## src/rtl/div_iter_unit.sv

```systemverilog
// Radix-2 restoring divider for DIV/DIVU, one quotient bit per cycle.
// Feeds HI/LO of the MEM/WB register; cancel aborts for flushes.
module div_iter_unit #(
  parameter int WIDTH = 32
) (
  input  logic             clock,
  input  logic             reset,
  input  logic             div_start,
  input  logic             div_signed,
  input  logic [WIDTH-1:0] dividend,
  input  logic [WIDTH-1:0] divisor,
  input  logic             cancel,
  output logic             div_busy,
  output logic             div_complete,
  output logic [WIDTH-1:0] div_low,
  output logic [WIDTH-1:0] div_hi
);

  localparam int CW = (WIDTH > 1) ? $clog2(WIDTH) : 1;
  localparam logic [CW-1:0] LAST = CW'(WIDTH - 1);

  typedef enum logic [1:0] {
    IDLE,
    CALC,
    DONE
  } state_t;

  state_t           state_q, state_d;
  logic [CW-1:0]    cnt_q, cnt_d;
  logic [WIDTH-1:0] rem_q, rem_d;
  logic [WIDTH-1:0] quo_q, quo_d;
  logic [WIDTH-1:0] dvs_q, dvs_d;
  logic [WIDTH-1:0] raw_q, raw_d;
  logic [WIDTH-1:0] low_q, low_d;
  logic [WIDTH-1:0] hi_q, hi_d;
  logic             sgn_q, sgn_d;
  logic             qneg_q, qneg_d;
  logic             rneg_q, rneg_d;
  logic             dz_q, dz_d;
  logic             busy_q, busy_d;
  logic             cmpl_q, cmpl_d;

  logic [WIDTH-1:0] dvd_mag;
  logic [WIDTH-1:0] dvs_mag;
  logic [WIDTH:0]   rem_sh;
  logic [WIDTH:0]   trial;
  logic             borrow;
  logic [WIDTH-1:0] rem_nx;
  logic [WIDTH-1:0] quo_nx;
  logic [WIDTH-1:0] quo_fix;
  logic [WIDTH-1:0] rem_fix;

  always_comb begin
    dvd_mag = dividend;
    dvs_mag = divisor;
    if (div_signed && dividend[WIDTH-1]) begin
      dvd_mag = -dividend;
    end
    if (div_signed && divisor[WIDTH-1]) begin
      dvs_mag = -divisor;
    end
  end

  // Shifted partial remainder is WIDTH+1 bits so the trial
  // subtract borrow lands in the top bit.
  always_comb begin
    rem_sh = {rem_q, quo_q[WIDTH-1]};
    trial  = rem_sh - {1'b0, dvs_q};
    borrow = trial[WIDTH];
    rem_nx = borrow ? rem_sh[WIDTH-1:0] : trial[WIDTH-1:0];
    quo_nx = {quo_q[WIDTH-2:0], ~borrow};
  end

  always_comb begin
    quo_fix = quo_nx;
    rem_fix = rem_nx;
    if (sgn_q && qneg_q) begin
      quo_fix = -quo_nx;
    end
    if (sgn_q && rneg_q) begin
      rem_fix = -rem_nx;
    end
    if (dz_q) begin
      quo_fix = '1;
      rem_fix = raw_q;
    end
  end

  always_comb begin
    state_d = state_q;
    cnt_d   = cnt_q;
    rem_d   = rem_q;
    quo_d   = quo_q;
    dvs_d   = dvs_q;
    raw_d   = raw_q;
    low_d   = low_q;
    hi_d    = hi_q;
    sgn_d   = sgn_q;
    qneg_d  = qneg_q;
    rneg_d  = rneg_q;
    dz_d    = dz_q;
    unique case (state_q)
      IDLE: begin
        if (div_start && !cancel) begin
          state_d = CALC;
          cnt_d   = '0;
          rem_d   = '0;
          quo_d   = dvd_mag;
          dvs_d   = dvs_mag;
          raw_d   = dividend;
          sgn_d   = div_signed;
          qneg_d  = dividend[WIDTH-1] ^ divisor[WIDTH-1];
          rneg_d  = dividend[WIDTH-1];
          dz_d    = (divisor == '0);
        end
      end
      CALC: begin
        if (cancel) begin
          state_d = IDLE;
        end else begin
          rem_d = rem_nx;
          quo_d = quo_nx;
          cnt_d = cnt_q + 1'b1;
          if (cnt_q == LAST) begin
            state_d = DONE;
            low_d   = quo_fix;
            hi_d    = rem_fix;
          end
        end
      end
      DONE: begin
        state_d = IDLE;
      end
      default: begin
        state_d = IDLE;
      end
    endcase
    busy_d = (state_d != IDLE);
    cmpl_d = (state_d == DONE);
  end

  always_ff @(posedge clock) begin
    if (reset) begin
      state_q <= IDLE;
      cnt_q   <= '0;
      rem_q   <= '0;
      quo_q   <= '0;
      dvs_q   <= '0;
      raw_q   <= '0;
      low_q   <= '0;
      hi_q    <= '0;
      sgn_q   <= 1'b0;
      qneg_q  <= 1'b0;
      rneg_q  <= 1'b0;
      dz_q    <= 1'b0;
      busy_q  <= 1'b0;
      cmpl_q  <= 1'b0;
    end else begin
      state_q <= state_d;
      cnt_q   <= cnt_d;
      rem_q   <= rem_d;
      quo_q   <= quo_d;
      dvs_q   <= dvs_d;
      raw_q   <= raw_d;
      low_q   <= low_d;
      hi_q    <= hi_d;
      sgn_q   <= sgn_d;
      qneg_q  <= qneg_d;
      rneg_q  <= rneg_d;
      dz_q    <= dz_d;
      busy_q  <= busy_d;
      cmpl_q  <= cmpl_d;
    end
  end

  assign div_busy     = busy_q;
  assign div_complete = cmpl_q;
  assign div_low      = low_q;
  assign div_hi       = hi_q;

endmodule

```

## config.mk

```make
export PLATFORM = ihp-sg13g2
export DESIGN_NAME = div_iter_unit
export DESIGN_NICKNAME = d
export VERILOG_FILES = /design/src/rtl/div_iter_unit.sv
export SDC_FILE = /design/constraint.sdc
export NUM_CORES = 1
export LEC_CHECK = 0
export ABC_AREA = 1
export BUFFER_PORTS_ARGS = -buffer_cell sg13g2_buf_2
export CORE_MARGIN = 25
export CORE_UTILIZATION = 55
export DETAILED_ROUTE_END_ITERATION = 7
export GPL_ROUTABILITY_DRIVEN = 0
export PLACE_DENSITY = 0.83
export SYNTH_ARGS = -nofsm -noshare
export SYNTH_HDL_FRONTEND = slang
export SYNTH_SLANG_ARGS = --single-unit
```

## constraint.sdc

```tcl
create_clock -name clock -period 5.8 [get_ports clock]
set_input_delay 0.58 -clock clock [delete_from_list [all_inputs] [get_ports clock]]
set_output_delay 0.58 -clock clock [all_outputs]
set_load 0.05 [all_outputs]
```

# After elaboration in Yosys (flattened, before gate mapping)
# Index checks and enable logic that the tools add are counted.
word_totals:
  wordCells: 61
  out_inout_bits: 66
  regBits: 205
  in_bits: 69
op_classes:
  n_reduce_logical: 13
  n_mux: 20
  n_eq_ne: 5
  addsub: 6
  bitwise_logic: 3
ops:
  columns: ["cell", "n"]
  rows:
  - ["$mux W32", 11]
  - ["$neg A32 Y32", 4]
  - ["$pmux W32 S2", 2]
  - ["$sub A33 B32 Y33", 1]
  - ["$logic_not A32 Y1", 1]
  - ["$mux W5", 2]
  - ["$pmux W5 S2", 1]
  - ["$mux W2", 3]
  - ["$reduce_and A3 Y1", 2]
  - ["$add A5 B1 Y5 const B", 1]
  - ["$eq A5 B5 Y1 const B", 1]
  - ["$logic_and A1 B1 Y1", 5]
  - ["$ne A2 B2 Y1 const B", 2]
  - ["$pmux W2 S2", 1]
  - ["$reduce_bool A2 Y1", 2]
  - ["$eq A2 B1 Y1 const B", 1]
  - ["$eq A2 B2 Y1 const B", 1]
  - ["$logic_not A2 Y1", 1]
  - ["$not A1 Y1", 2]
  - ["$reduce_and A2 Y1", 1]
  - ["$logic_not A1 Y1", 1]
  - ["$xor A1 B1 Y1", 1]

# Longest topological paths before layout
# Gate-level depths: netlist of run 1.
logic_depth:
  depth_word: 5
  ltp_mapped: 49
  mapped_depth_nobuf: 48

# Least setup slack after synthesis of run 1
# OpenSTA, ideal clock, no wires.
synth_path:
  path_type: "register to register"
  start: "register dvs_q[0]"
  end: "register hi_q[26] (netlist: div_hi[26])"
  arrival_time_ns: 3.661
  path_stages_with_launch: 44
  synth_period_minus_slack_ns: 3.788
  path_buffers: 2
  required_ns: 5.673
  slack_ns: 2.012
  setup_ns: 0.127
  cell_sequence: "dfrbpq_1 -> inv_2 -> nor2_2 -> o21ai_1 -> nand2_2 -> nand2_2 -> nand3_1 -> nand2_2 -> nand3_1 -> nand2_2 -> nand3_1 -> nand2_2 -> nand3_1 -> nand2_2 -> nand3_1 -> nand2_2 -> nand3_1 -> nand2_2 -> (+8 left out) -> nand2_2 -> nand3_1 -> nand2_2 -> buf_8 -> o21ai_1 -> nand4_1 -> nor3_2 -> nand4_1 -> nor3_2 -> nand4_1 -> nand2_2 -> nand4_1 -> buf_4 -> nor3_2 -> nand2_2 -> xnor2_1 -> o21ai_1 -> a21oi_1"
synth_between:
  elab_chain_len: 5
synth_lines:
  columns: ["item", "line", "text"]
  rows:
  - ["start, declared", "32", "logic [WIDTH-1:0] dvs_q, dvs_d;"]
  - ["start signal, assigned", "163", "dvs_q <= dvs_d;"]
  - ["$sub A33 B32 Y33 (*)", "68", "trial = rem_sh - {1'b0, dvs_q};"]
  - ["$mux W32 (*)", "70", "rem_nx = borrow ? rem_sh[WIDTH-1:0] : trial[WIDTH-1:0];"]
  - ["$neg A32 Y32", "81", "rem_fix = -rem_nx;"]
  - ["$mux W32 (*)", "80", "if (sgn_q && rneg_q) begin"]
  - ["$mux W32 (*)", "83", "if (dz_q) begin"]
  - ["end signal, assigned", "166", "hi_q <= hi_d;"]
  - ["end, declared", "35", "logic [WIDTH-1:0] hi_q, hi_d;"]
# Every way passes the cells marked *; elsewhere a longest branch is shown, timed or not.
# A chain may end at the register's enable or synchronous reset.

# Final worst setup path of run 1
layout_path:
  start: "register rem_q[0]"
  end: "register hi_q[26] (netlist: div_hi[26])"
layout_between:
  elab_chain_len: 5
layout_lines:
  columns: ["item", "line", "text"]
  rows:
  - ["start, declared", "30", "logic [WIDTH-1:0] rem_q, rem_d;"]
  - ["start signal, assigned", "161", "rem_q <= rem_d;"]
  - ["$sub A33 B32 Y33", "68", null]
  - ["$mux W32 (*)", "70", null]
  - ["$neg A32 Y32", "81", null]
  - ["$mux W32 (*)", "80", null]
  - ["$mux W32 (*)", "83", null]
# Marked as above.

==> impl_summary.md, run 1 <==
Layout
0 antenna diodes ended up in the layout. The net total in the final layout is ~2,200. The proportion of layout cells with a drive suffix above 1 is 0.0955.

Measured on the finished design, the core utilization comes to 0.671. The area growth from synthesis to layout is 18.6%.

Clock network
For this design, the sink count on the clock tree is slightly above 200. After clock tree synthesis, the clock-pin slew on the worst setup and hold paths is ~0.03 ns. The number of buffers inserted to repair setup after CTS is 0. The H-tree generated during clock tree synthesis spans 2 levels.

The number of gates resized after CTS was 0. TritonCTS built the clock tree. The latest clock arrival within the worst-skew pair is approximately 0.30 ns.

The root buffer selected by CTS is buf_8. In this run, post-CTS hold repair placed 0 buffers. Counting along the longest clock path gives a buffer depth of 3.

The number of clock buffers inserted by TritonCTS is 31.

Floorplanning
In this run the horizontal extent of the chip is around 260 µm. Row generation in the floorplan step produced 53 rows. The flow inserted 0 tap cells. The floorplan step set the die height to 255 µm. The core footprint is roughly 40,000 µm².

For this configuration, the core starts out at a cell density of 0.566. The I/O pin total is ~140. The overall die area is between 60,000 and 70,000 µm².

STA
Setup violations remaining at the end of the flow were counted as 0. The max-fanout violation count is 0. Headroom to the max-slew limit came out at 0.850. The routed design could run at a clock period as short as approximately 4.9 ns. The share of the clock period used by the worst path is 0.843.

The count of final max-slew check failures came to 0. Hold timing on the final database bottoms out at a slack of approximately 0.29 ns. The post-route clock skew is a little over 0.008 ns. Adding up every negative setup slack in the final design gives 0 ns. At the pin with the least slew margin, the transition time is between 0.3 and 0.4 ns. Once routing completed, OpenROAD measured the worst setup slack at between 0.9 and 1 ns. For this run, the top clock speed supported by timing is between 200 and 250 MHz. Setup repair after global routing left no endpoint under its margin. The number of hold violations in the final report is 0.

Power
The power density normalized to cell area is between 100 and 150 nW/µm². The worst supply voltage drop on vdd is around 1.7 mV. For this design the static power due to leakage is about 0.99 µW.

Drt
The number of antenna-violating nets in the routed design is 0. The number of iterations in the first detailed-routing pass is 5. Dividing the detail-routed wire length by the instance count gives roughly 25 µm. Using the TritonRoute via totals, the vias-per-cell ratio works out to around 6.0. The initial detailed-routing violation count is 1,013. Detailed routing inserted a total of around 13,000 vias. The final layout contains routed wiring with a total length of approximately 52,000 µm. The number of remaining DRC errors is 0.

Min path
The path class of the tightest hold or removal check is reg2reg.

Global route
The global-route wire length before repair is roughly 81,000 µm. The initial antenna violation count is 0. The number of global-route vias before repair is 12,100. The overall overflow remaining after global route is 0. The global-route usage over all layers is 0.104. The pin count of the biggest net entering global routing is 9.

Logic synthesis
The gate count after technology mapping is 1,725. The commonest cells after synthesis are a21oi_1, nand2_1, dfrbpq_1. The Yosys warning count is 1. By instance count, the leading cell after synthesis is a21oi_1.

By area the synthesized netlist is led by dfrbpq_1, a21oi_1, o21ai_1, nand2_1, nor2_1. The part of the Yosys area used for sequential elements is 0.429. Dividing the synthesized area by the synthesized cell count gives 13.4 µm². The most area-hungry cell type in the Yosys netlist is dfrbpq_1.

The netlist area before placement is between 20,000 and 25,000 µm². Of the post-synthesis cell area, the dominant cell type holds 0.429. The synthesized netlist contains 32 unique library cells. For this run, the leading register cell type out of synthesis is dfrbpq_1.

Counting flops and latches in the post-synthesis netlist gives slightly above 200.

Setup path
The worst register-to-register path has a setup slack of between 0.9 and 1 ns. In this run the critical register-to-register path is launched from rem_q[0]. STA classifies the critical path endpoint as a register. At the worst endpoint, the required time is about 6 ns. The endpoint of the lowest-slack register-to-register path is div_hi[26].

The most frequent cell on the critical path is nand2_2. The critical-path maximum fanout is 8. The worst setup path startpoint is rem_q[0]. The delay of the slowest critical-path stage is ~0.32 ns.

The worst reg-to-reg path cell count is 41. The endpoint of the most critical setup path is div_hi[26]. The worst setup path is launched from a register. The slowest stage of the critical path is the nor3_2 cell.

The type of the worst setup path is reg2reg. The endpoint arrival time on the critical path is around 5 ns.

Flow run
The number of violations of the max-capacitance limit is 0.

Placement
The count of buffers added on input and output ports is around 130. Timing analysis after detailed placement gives a worst setup slack of slightly above 1 ns. Summed over all nets, the half-perimeter wirelength after detailed placement is about 43,000 µm.

Outcome
The run finished with clean final reports.
state kept, by name, summed over array words and instances (netlist names):
register / flops
div_hi: 32
div_low: 32
dvs_q: 32
quo_q: 32
raw_q: 32
rem_q: 32
cnt_q: 5
state_q: 2
div_busy: 1
dz_q: 1
qneg_q: 1
sgn_q: 1
through the flow:
stage | area (µm²) | power [µW] | instances
global route | 27500 | 3620 | 2125
finish | 27500 | 3530 | 2125
detailed placement | 26000 | 2330 | 2091
global placement | 26000 | 2320 | 2091
CTS | 27500 | 3520 | 2125
floorplan | 24600 | 2220 | 1927
logic make-up after synthesis:
kind of cell    synth area share
compound gates             0.222
xor+xnor                  0.0683
buf+inv                   0.0798
flops                      0.429
other cells             0.000313
simple gates               0.201
placed cells by master (no fill, tap or decap), types with 8 or more instances in the layout:
cell	instances
xnor2_1	85
nor3_1	13
inv_1	196
nor2_1	179
buf_1	130
dfrbpq_1	203
a21o_1	16
and2_1	10
nand3_1	51
xor2_1	24
nand2_1	220
nand3b_1	8
a21oi_1	264
nand2_2	21
tiehi	203
buf_16	29
nand4_1	10
a221oi_1	15
o21ai_1	183
a22oi_1	58
buf_2	134
nand2b_1	36
nor2b_1	13
how the worst min path moves through the flow:
stage / cells past startpoint / startpoint / end
floorplan: 2 / cnt_q[1] / cnt_q[1]
global placement: 2 / raw_q[9] / raw_q[9]
detailed placement: 2 / raw_q[17] / raw_q[17]
CTS: 2 / raw_q[17] / raw_q[17]
global route: 2 / raw_q[17] / raw_q[17]
finish: 2 / raw_q[11] / raw_q[11]
layout make-up:
| type | instances | area, µm² |
|---|---|---|
| fill | 2057 | 13500 |
| timing repair buffer | 264 | 2160 |
| inverter | 199 | 1090 |
| sequential | 203 | 9940 |
| clock buffer | 34 | 1430 |
| multi-input combinational | 1222 | 11400 |
| tie | 203 | 1470 |
report_power, final:
part | total (µW) | internal [µW] | switching, µW
registers | 1990 | 1960 | 27.6
clock network | 1210 | 785 | 423
logic | 335 | 115 | 221
layer usage:
metal | track usage | vias up | wire length [µm]
Metal1 | - | 6460 | -
Metal4 | 0.00312 | 10 | 3340
Metal5 | 0 | - | 36
Metal3 | 0.153 | 511 | 21700
Metal2 | 0.272 | 5823 | 27300
critical path, delay by kind of cell (launching register included):
| family | cells | cell delay, ns |
|---|---|---|
| buf+inv | 1 | 0.18 |
| xor+xnor | 1 | 0.12 |
| simple gates | 35 | 3.73 |
| flops | 1 | 0.21 |
| compound gates | 4 | 0.52 |
(Power assumes the default switching activity.)
==> run 2: changes to the inputs <==
clock period = 4.7 ns   (was 5.8 ns; I/O delays follow)
==> impl_summary.md, run 2 (same netlist as run 1, synthesis figures left out) <==
STA
Clock skew on the completed layout was measured at approximately 0.016 ns. The number of hold violations in the final report is 0. The count of final max-slew check failures is 0.

The upper clock frequency limit is between 200 and 250 MHz. Across all setup checks in the final design, the least slack found is 0.205 ns. The time the worst path needs with I/O delays and setup is 4.49 ns. The tightest hold path in the finished design has a slack of just under 0.3 ns. The max-fanout violation count is 0.

Setup violations remaining at the end of the flow were counted as 0. In this run the tightest slew margin relative to its limit is 0.868. The slew of the pin with the lowest slew margin is between 0.3 and 0.4 ns. Dividing the final minimum period by the clock period gives 0.956.

Layout
The area added between synthesis and finish is 20.2%. The sequential cell area is about 10000 µm². The library cells used most frequently in the layout, excluding fill and tap cells, are a21oi_1, nand2_1, tiehi. Of the cells placed in the final design, the portion with a size suffix greater than 1 is 0.102. Leaving out fill and tap cells, the most frequent cell in the layout is a21oi_1. The net total in the final layout is ~2,200. The multi-input combinational cell area is roughly 11,000 µm². 0 antenna diodes ended up in the layout.

The number of inserted filler cells in the final layout is 2,084.

Placement
OpenSTA, run right after detailed placement, puts the worst setup slack at roughly 0.15 ns. The quantity of I/O buffers inserted on ports is around 130. Detailed placement ended at an HPWL of about 43,000 µm.

Global route
After global routing the overflow that remains totals 0. Entering global routing, the biggest net connects 9 pins. The global-route usage over all layers is 0.106. The number of global-route vias before repair is 12,300. The initial antenna violation count came to 0.

The global-route wire length before repair is about 82,000 µm.

Drt
The first detailed-routing pass ran for 5 iterations. The routed layout has roughly 13,000 vias. For this block, the initial DRC count from the detailed router was roughly 930. Dividing the detail-routed via count by the number of cells gives approximately 6.0.

The per-cell routed wire length is ~25 µm. The overall routed net length is 53,900 µm. The number of remaining DRC errors is 0. The number of antenna-violating nets in the routed design is 0.

Floorplanning
In this run the vertical extent of the chip is around 260 µm. The initial core utilization is 0.566. The die covers between 60,000 and 70,000 µm².

The initialized floorplan defines 53 standard-cell rows. The total area inside the core boundary comes to 41,000 µm². about 140 I/O pins were placed. Across the placement rows, the number of tap cells is 0. The die width is 255 µm.

Setup path
The critical path is of the reg2reg type. The largest delay contributor family on the critical path is simple AND/OR/NAND/NOR gates. The worst path required time is 4.89 ns. The delay of the slowest critical-path stage is 0.20 ns. In this design, the critical path's most frequently occurring cell is nand2_2.

The critical-path maximum fanout is 8. The type of destination of the critical path is a register. The critical path contains buffers and inverters numbering 5 combined. The worst setup path is launched from a register. The endpoint arrival time on the critical path is around 4.7 ns. The slowest stage of the critical path is the nand4_1 cell.

Clock network
In this run the clock root is driven by a buf_8. The H-tree was split into 2 levels. The clock drives approximately 200 sinks. TritonCTS built the clock tree. The clock-pin slew on the worst setup and hold paths is roughly 0.03 ns. Counting along the longest clock path gives a buffer depth of 3. Buffers inserted during clock tree synthesis total 31. The number of hold buffers added after CTS was 0. At the later pin of the worst-skew pair, clock insertion delay measures slightly above 0.3 ns.

Power
The power density normalized to cell area is 157 nW/µm². In this run the static leakage power is 0.960 µW. The worst supply voltage drop on vdd is roughly 3.6 mV.

Min path
The path class of the tightest hold or removal check is reg2reg.

Flow run
The number of violations of the max-capacitance limit is 0.

Outcome
The flow ran to the end, and the final reports show no timing, DRC or antenna violations.
run 2: cell count changes in the layout (fill, tap and decap cells not counted), sizes merged:
cell  before  now
buf      298  338
run 2: through the flow:
stage                     cell area [µm²]  instances  utilization  total power, µW  setup TNS [ns]
after CTS                           27500       2128        0.671             4350               0
after floorplan                     24600       1927            -             2740               0
after global placement              26100       2094        0.636             2860               0
after global routing                27800       2165        0.680             4510           -1.39
final                               27800       2165        0.680             4390               0
after detailed placement            26100       2094        0.636             2870               0
run 2: worst reg2reg max path, delay by kind of cell (launching register included):
kind            cells  stage delay, ns
compound gates      3            0.33
flops               1            0.19
buf+inv             5            0.50
simple gates       38            3.24
xor+xnor            1            0.11
run 2: power breakdown:
part | total [µW] | switching, µW | internal (µW)
sequential | 2450 | 34.9 | 2420
combinational | 439 | 281 | 158
clock | 1490 | 524 | 969
run 2: worst paths after layout:
path              from         end  slack (ns)  depth (start not counted)
min          raw_q[15]   raw_q[15]        0.29                          2
max reg2reg   dvs_q[0]  div_hi[26]        0.21                         47
min reg2reg  raw_q[15]   raw_q[15]        0.29                          2
max           dvs_q[0]  div_hi[26]        0.21                         47
run 2: final cells by class:
| cell class | count | area share |
|---|---|---|
| Inverter | 199 | 0.0393 |
| Multi-Input combinational cell | 1222 | 0.410 |
| Tie cell | 203 | 0.0529 |
| Clock buffer | 34 | 0.0515 |
| Sequential cell | 203 | 0.357 |
| Timing Repair Buffer | 304 | 0.0895 |
run 2: metal layers:
layer / vias to the layer above / track usage / wire length [µm]
Metal1: 6557 / - / -
Metal4: 6 / 0.0106 / 4460
Metal2: 5940 / 0.274 / 27600
Metal5: - / 0 / 12
Metal3: 585 / 0.154 / 21800
run 2: what timing repair did:
| action | 4_1_cts | 5_1_grt |
|---|---|---|
| setup buffers | 0 | 38 |
| endpoints found under the setup margin | 0 | 22 |
| hold endpoints to repair | 0 | 0 |
| resized for setup | 0 | 15 |
==> run 3: changes to the inputs <==
CORE_UTILIZATION = 54   (was 55)
PLACE_DENSITY = 0.85   (was 0.83)
clock period = 3.6 ns   (was 4.7 ns; I/O delays follow)
==> impl_summary.md, run 3 (same netlist as run 1, synthesis figures left out) <==
Outcome
The run finished, with violations left. The final reports fail on setup timing.

STA
The number of hold violations in the final report is 0. For the finished layout, the period the worst path requires is 4.36 ns. Setup repair after global routing could not meet its margin everywhere. The final worst slack is -0.765 ns.

The count of final max-slew check failures was 0. For the pin with the worst max-slew slack, the measured transition is ~0.36 ns. The post-route clock skew is around 0.012 ns. Setup violations remaining at the end of the flow were counted as 42. The max-fanout violation count came to 0. Dividing the final minimum period by the clock period gives 1.21.

The upper clock frequency limit is around 230 MHz. Headroom to the max-slew limit came out at 0.858.

Clock network
In this run the number of H-tree levels came out at 2. The tree built by TritonCTS fans out to just over 200 sinks. Counting along the longest clock path gives a buffer depth of 3. The clock-pin slew on the worst setup and hold paths is 0.03 ns.

The clock tree from TritonCTS is done. The number of clock buffers inserted by TritonCTS is 31. After clock tree synthesis, the flow added hold-fix buffers numbering 0. The later pin in the worst-skew pair is clocked with a latency of between 0.3 and 0.4 ns. The tree is rooted in a buf_8.

Layout
The number of inserted filler cells in the final layout is slightly below 2,000. The top cell types in the final layout, fill and taps aside, are buf_1, a21oi_1, tiehi. In the final layout, the share of cells above drive strength 1 is 0.122.

The area growth from synthesis to layout is 25.9%. The multi-input combinational cells in the finished layout cover a total of roughly 12,000 µm². The number of non-filler instances in the completed layout is 2,303. For this run, the share of the core covered by cells in the final layout is 0.692. The sequential cell area is ~10000 µm². The repair_antennas step left the layout with diodes totalling 0. The leading cell type in the layout, fill and taps excluded is buf_1. The net total in the final layout is about 2,400.

Power
Internal power comes to 4670 µW. The combinational share of power is 0.112. The clock network fraction of total power is 0.336. Summed over all cells, the static leakage comes to roughly 0.99 µW.

The final total power is between 5000 and 6000 µW. The worst-case IR drop observed on VDD is 5.09 mV. Of the total power, registers draw 0.553. The proportion of total power due to net switching is 0.194. For this design the total switching power over the nets is roughly 1100 µW. For this design the ratio of total power to cell area is roughly 200 nW/µm².

Floorplanning
The initial utilization of the core area, before any placement, comes to 0.550. The die covers between 60,000 and 70,000 µm². Pin placement for this block handled roughly 140 I/O pins.

In this run the vertical extent of the chip is around 260 µm. The design received a total of 0 well taps at floorplan. The number of core rows is 54. Measured along the x axis, the die boundary spans about 260 µm.

The total area inside the core boundary comes to between 40,000 and 50,000 µm².

Drt
The number of iterations in the first detailed-routing pass is 5. For this block, the initial DRC count from the detailed router was around 970. The per-cell routed wire length is 24.0 µm. For this run, design rule violations remaining after detail routing come to 0. Using the TritonRoute via totals, the vias-per-cell ratio works out to between 5 and 6. The overall routed net length is approximately 55,000 µm. Across all layers, the routed design uses approximately 14,000 vias. The number of antenna-violating nets in the routed design is 0.

Setup path
The highest-delay cell along the critical path is dfrbpq_2. Among cell families on the critical path, the largest total delay comes from simple AND/OR/NAND/NOR gates. Data arrives at the worst endpoint at 4.55 ns. The critical path in this run is classified as reg2reg.

In this run the number of cells on the critical path is just under 50. The critical-path maximum fanout is 8. In this run the critical register-to-register path is launched from dvs_q[1].

On the worst path, the slowest cell contributes a delay of ~0.19 ns. The worst reg-to-reg path cell count is 49. The endpoint of the most critical setup path is div_hi[30]. The worst setup path startpoint is dvs_q[1]. STA classifies the critical path startpoint as a register. The number of buffers and inverters on the critical path is 8.

The type of destination of the critical path is a register. The most frequent cell on the critical path is nand2_2. The endpoint of the lowest-slack register-to-register path is div_hi[30]. For flop-to-flop paths, the worst setup slack is -0.76 ns. The worst path required time is around 3.8 ns.

Placement
Timing analysis after detailed placement gives a worst setup slack of -0.510 ns. The count of buffers added on input and output ports is around 130. Summed over all nets, the half-perimeter wirelength after detailed placement is ~45,000 µm. The number of placed instances, taps included, is between 2,000 and 2,500.

Global route
The initial antenna violation count is 0. The number of global-route vias before repair was approximately 13,000. The first global-routing pass estimated between 80,000 and 90,000 µm of wire. The pin count of the biggest net entering global routing is 9. The overall overflow remaining after global route is 0. The global-route usage over all layers is 0.108.

Min path
The path class of the tightest hold or removal check is in2reg.

Flow run
Max-cap violations in this run came to 0.
run 3: area by class of cell:
| class | count | share of cell area |
|---|---|---|
| timing repair buffer | 442 | 0.124 |
| clock buffer | 34 | 0.0491 |
| multi-input combinational | 1222 | 0.398 |
| inverter | 199 | 0.0376 |
| sequential | 203 | 0.341 |
| tie | 203 | 0.0505 |
run 3: worst min-delay path by stage:
stage                         from   endpoint  slack (ns)  cells after the start
after floorplan           cnt_q[1]   cnt_q[1]        0.27                      2
after global placement    raw_q[9]   raw_q[9]        0.28                      2
after detailed placement  raw_q[3]   raw_q[3]        0.28                      2
after CTS                    reset  quo_q[26]        0.24                      2
after global routing         reset  quo_q[28]        0.23                      2
final                        reset  quo_q[26]        0.27                      2
run 3: routing by layer:
metal | track usage | routed length (µm) | part of all wire
Metal4 | 0.00290 | 3420 | 0.062
Metal5 | 0 | 8 | 0.00014
Metal2 | 0.294 | 30200 | 0.55
Metal3 | 0.150 | 21700 | 0.39
run 3: stage by stage:
| stage | instance area, µm² | setup TNS (ns) | hold WS [ns] |
|---|---|---|---|
| 2_1_floorplan | 24600 | -1.17 | 0.267 |
| 3_3_place_gp | 27100 | -3.36 | 0.280 |
| 3_5_place_dp | 27100 | -10.04 | 0.283 |
| 4_1_cts | 28800 | -11.12 | 0.239 |
| 5_1_grt | 29200 | -33.14 | 0.233 |
| 6_report | 29200 | -19.39 | 0.266 |
run 3: power by group through the flow:
stage	Sequential [µW]	Combinational [µW]	Clock, µW
final	3200	648	1940
after CTS	3200	614	1950
after global routing	3210	714	2030
after detailed placement	3230	572	0
after global placement	3220	553	0
after floorplan	3210	373	0
run 3: timing repair:
action                     in CTS  in global routing
setup endpoints to repair      36                 65
pin swaps                       4                 56
setup buffers                  31                 37
gates resized for setup        12                 65
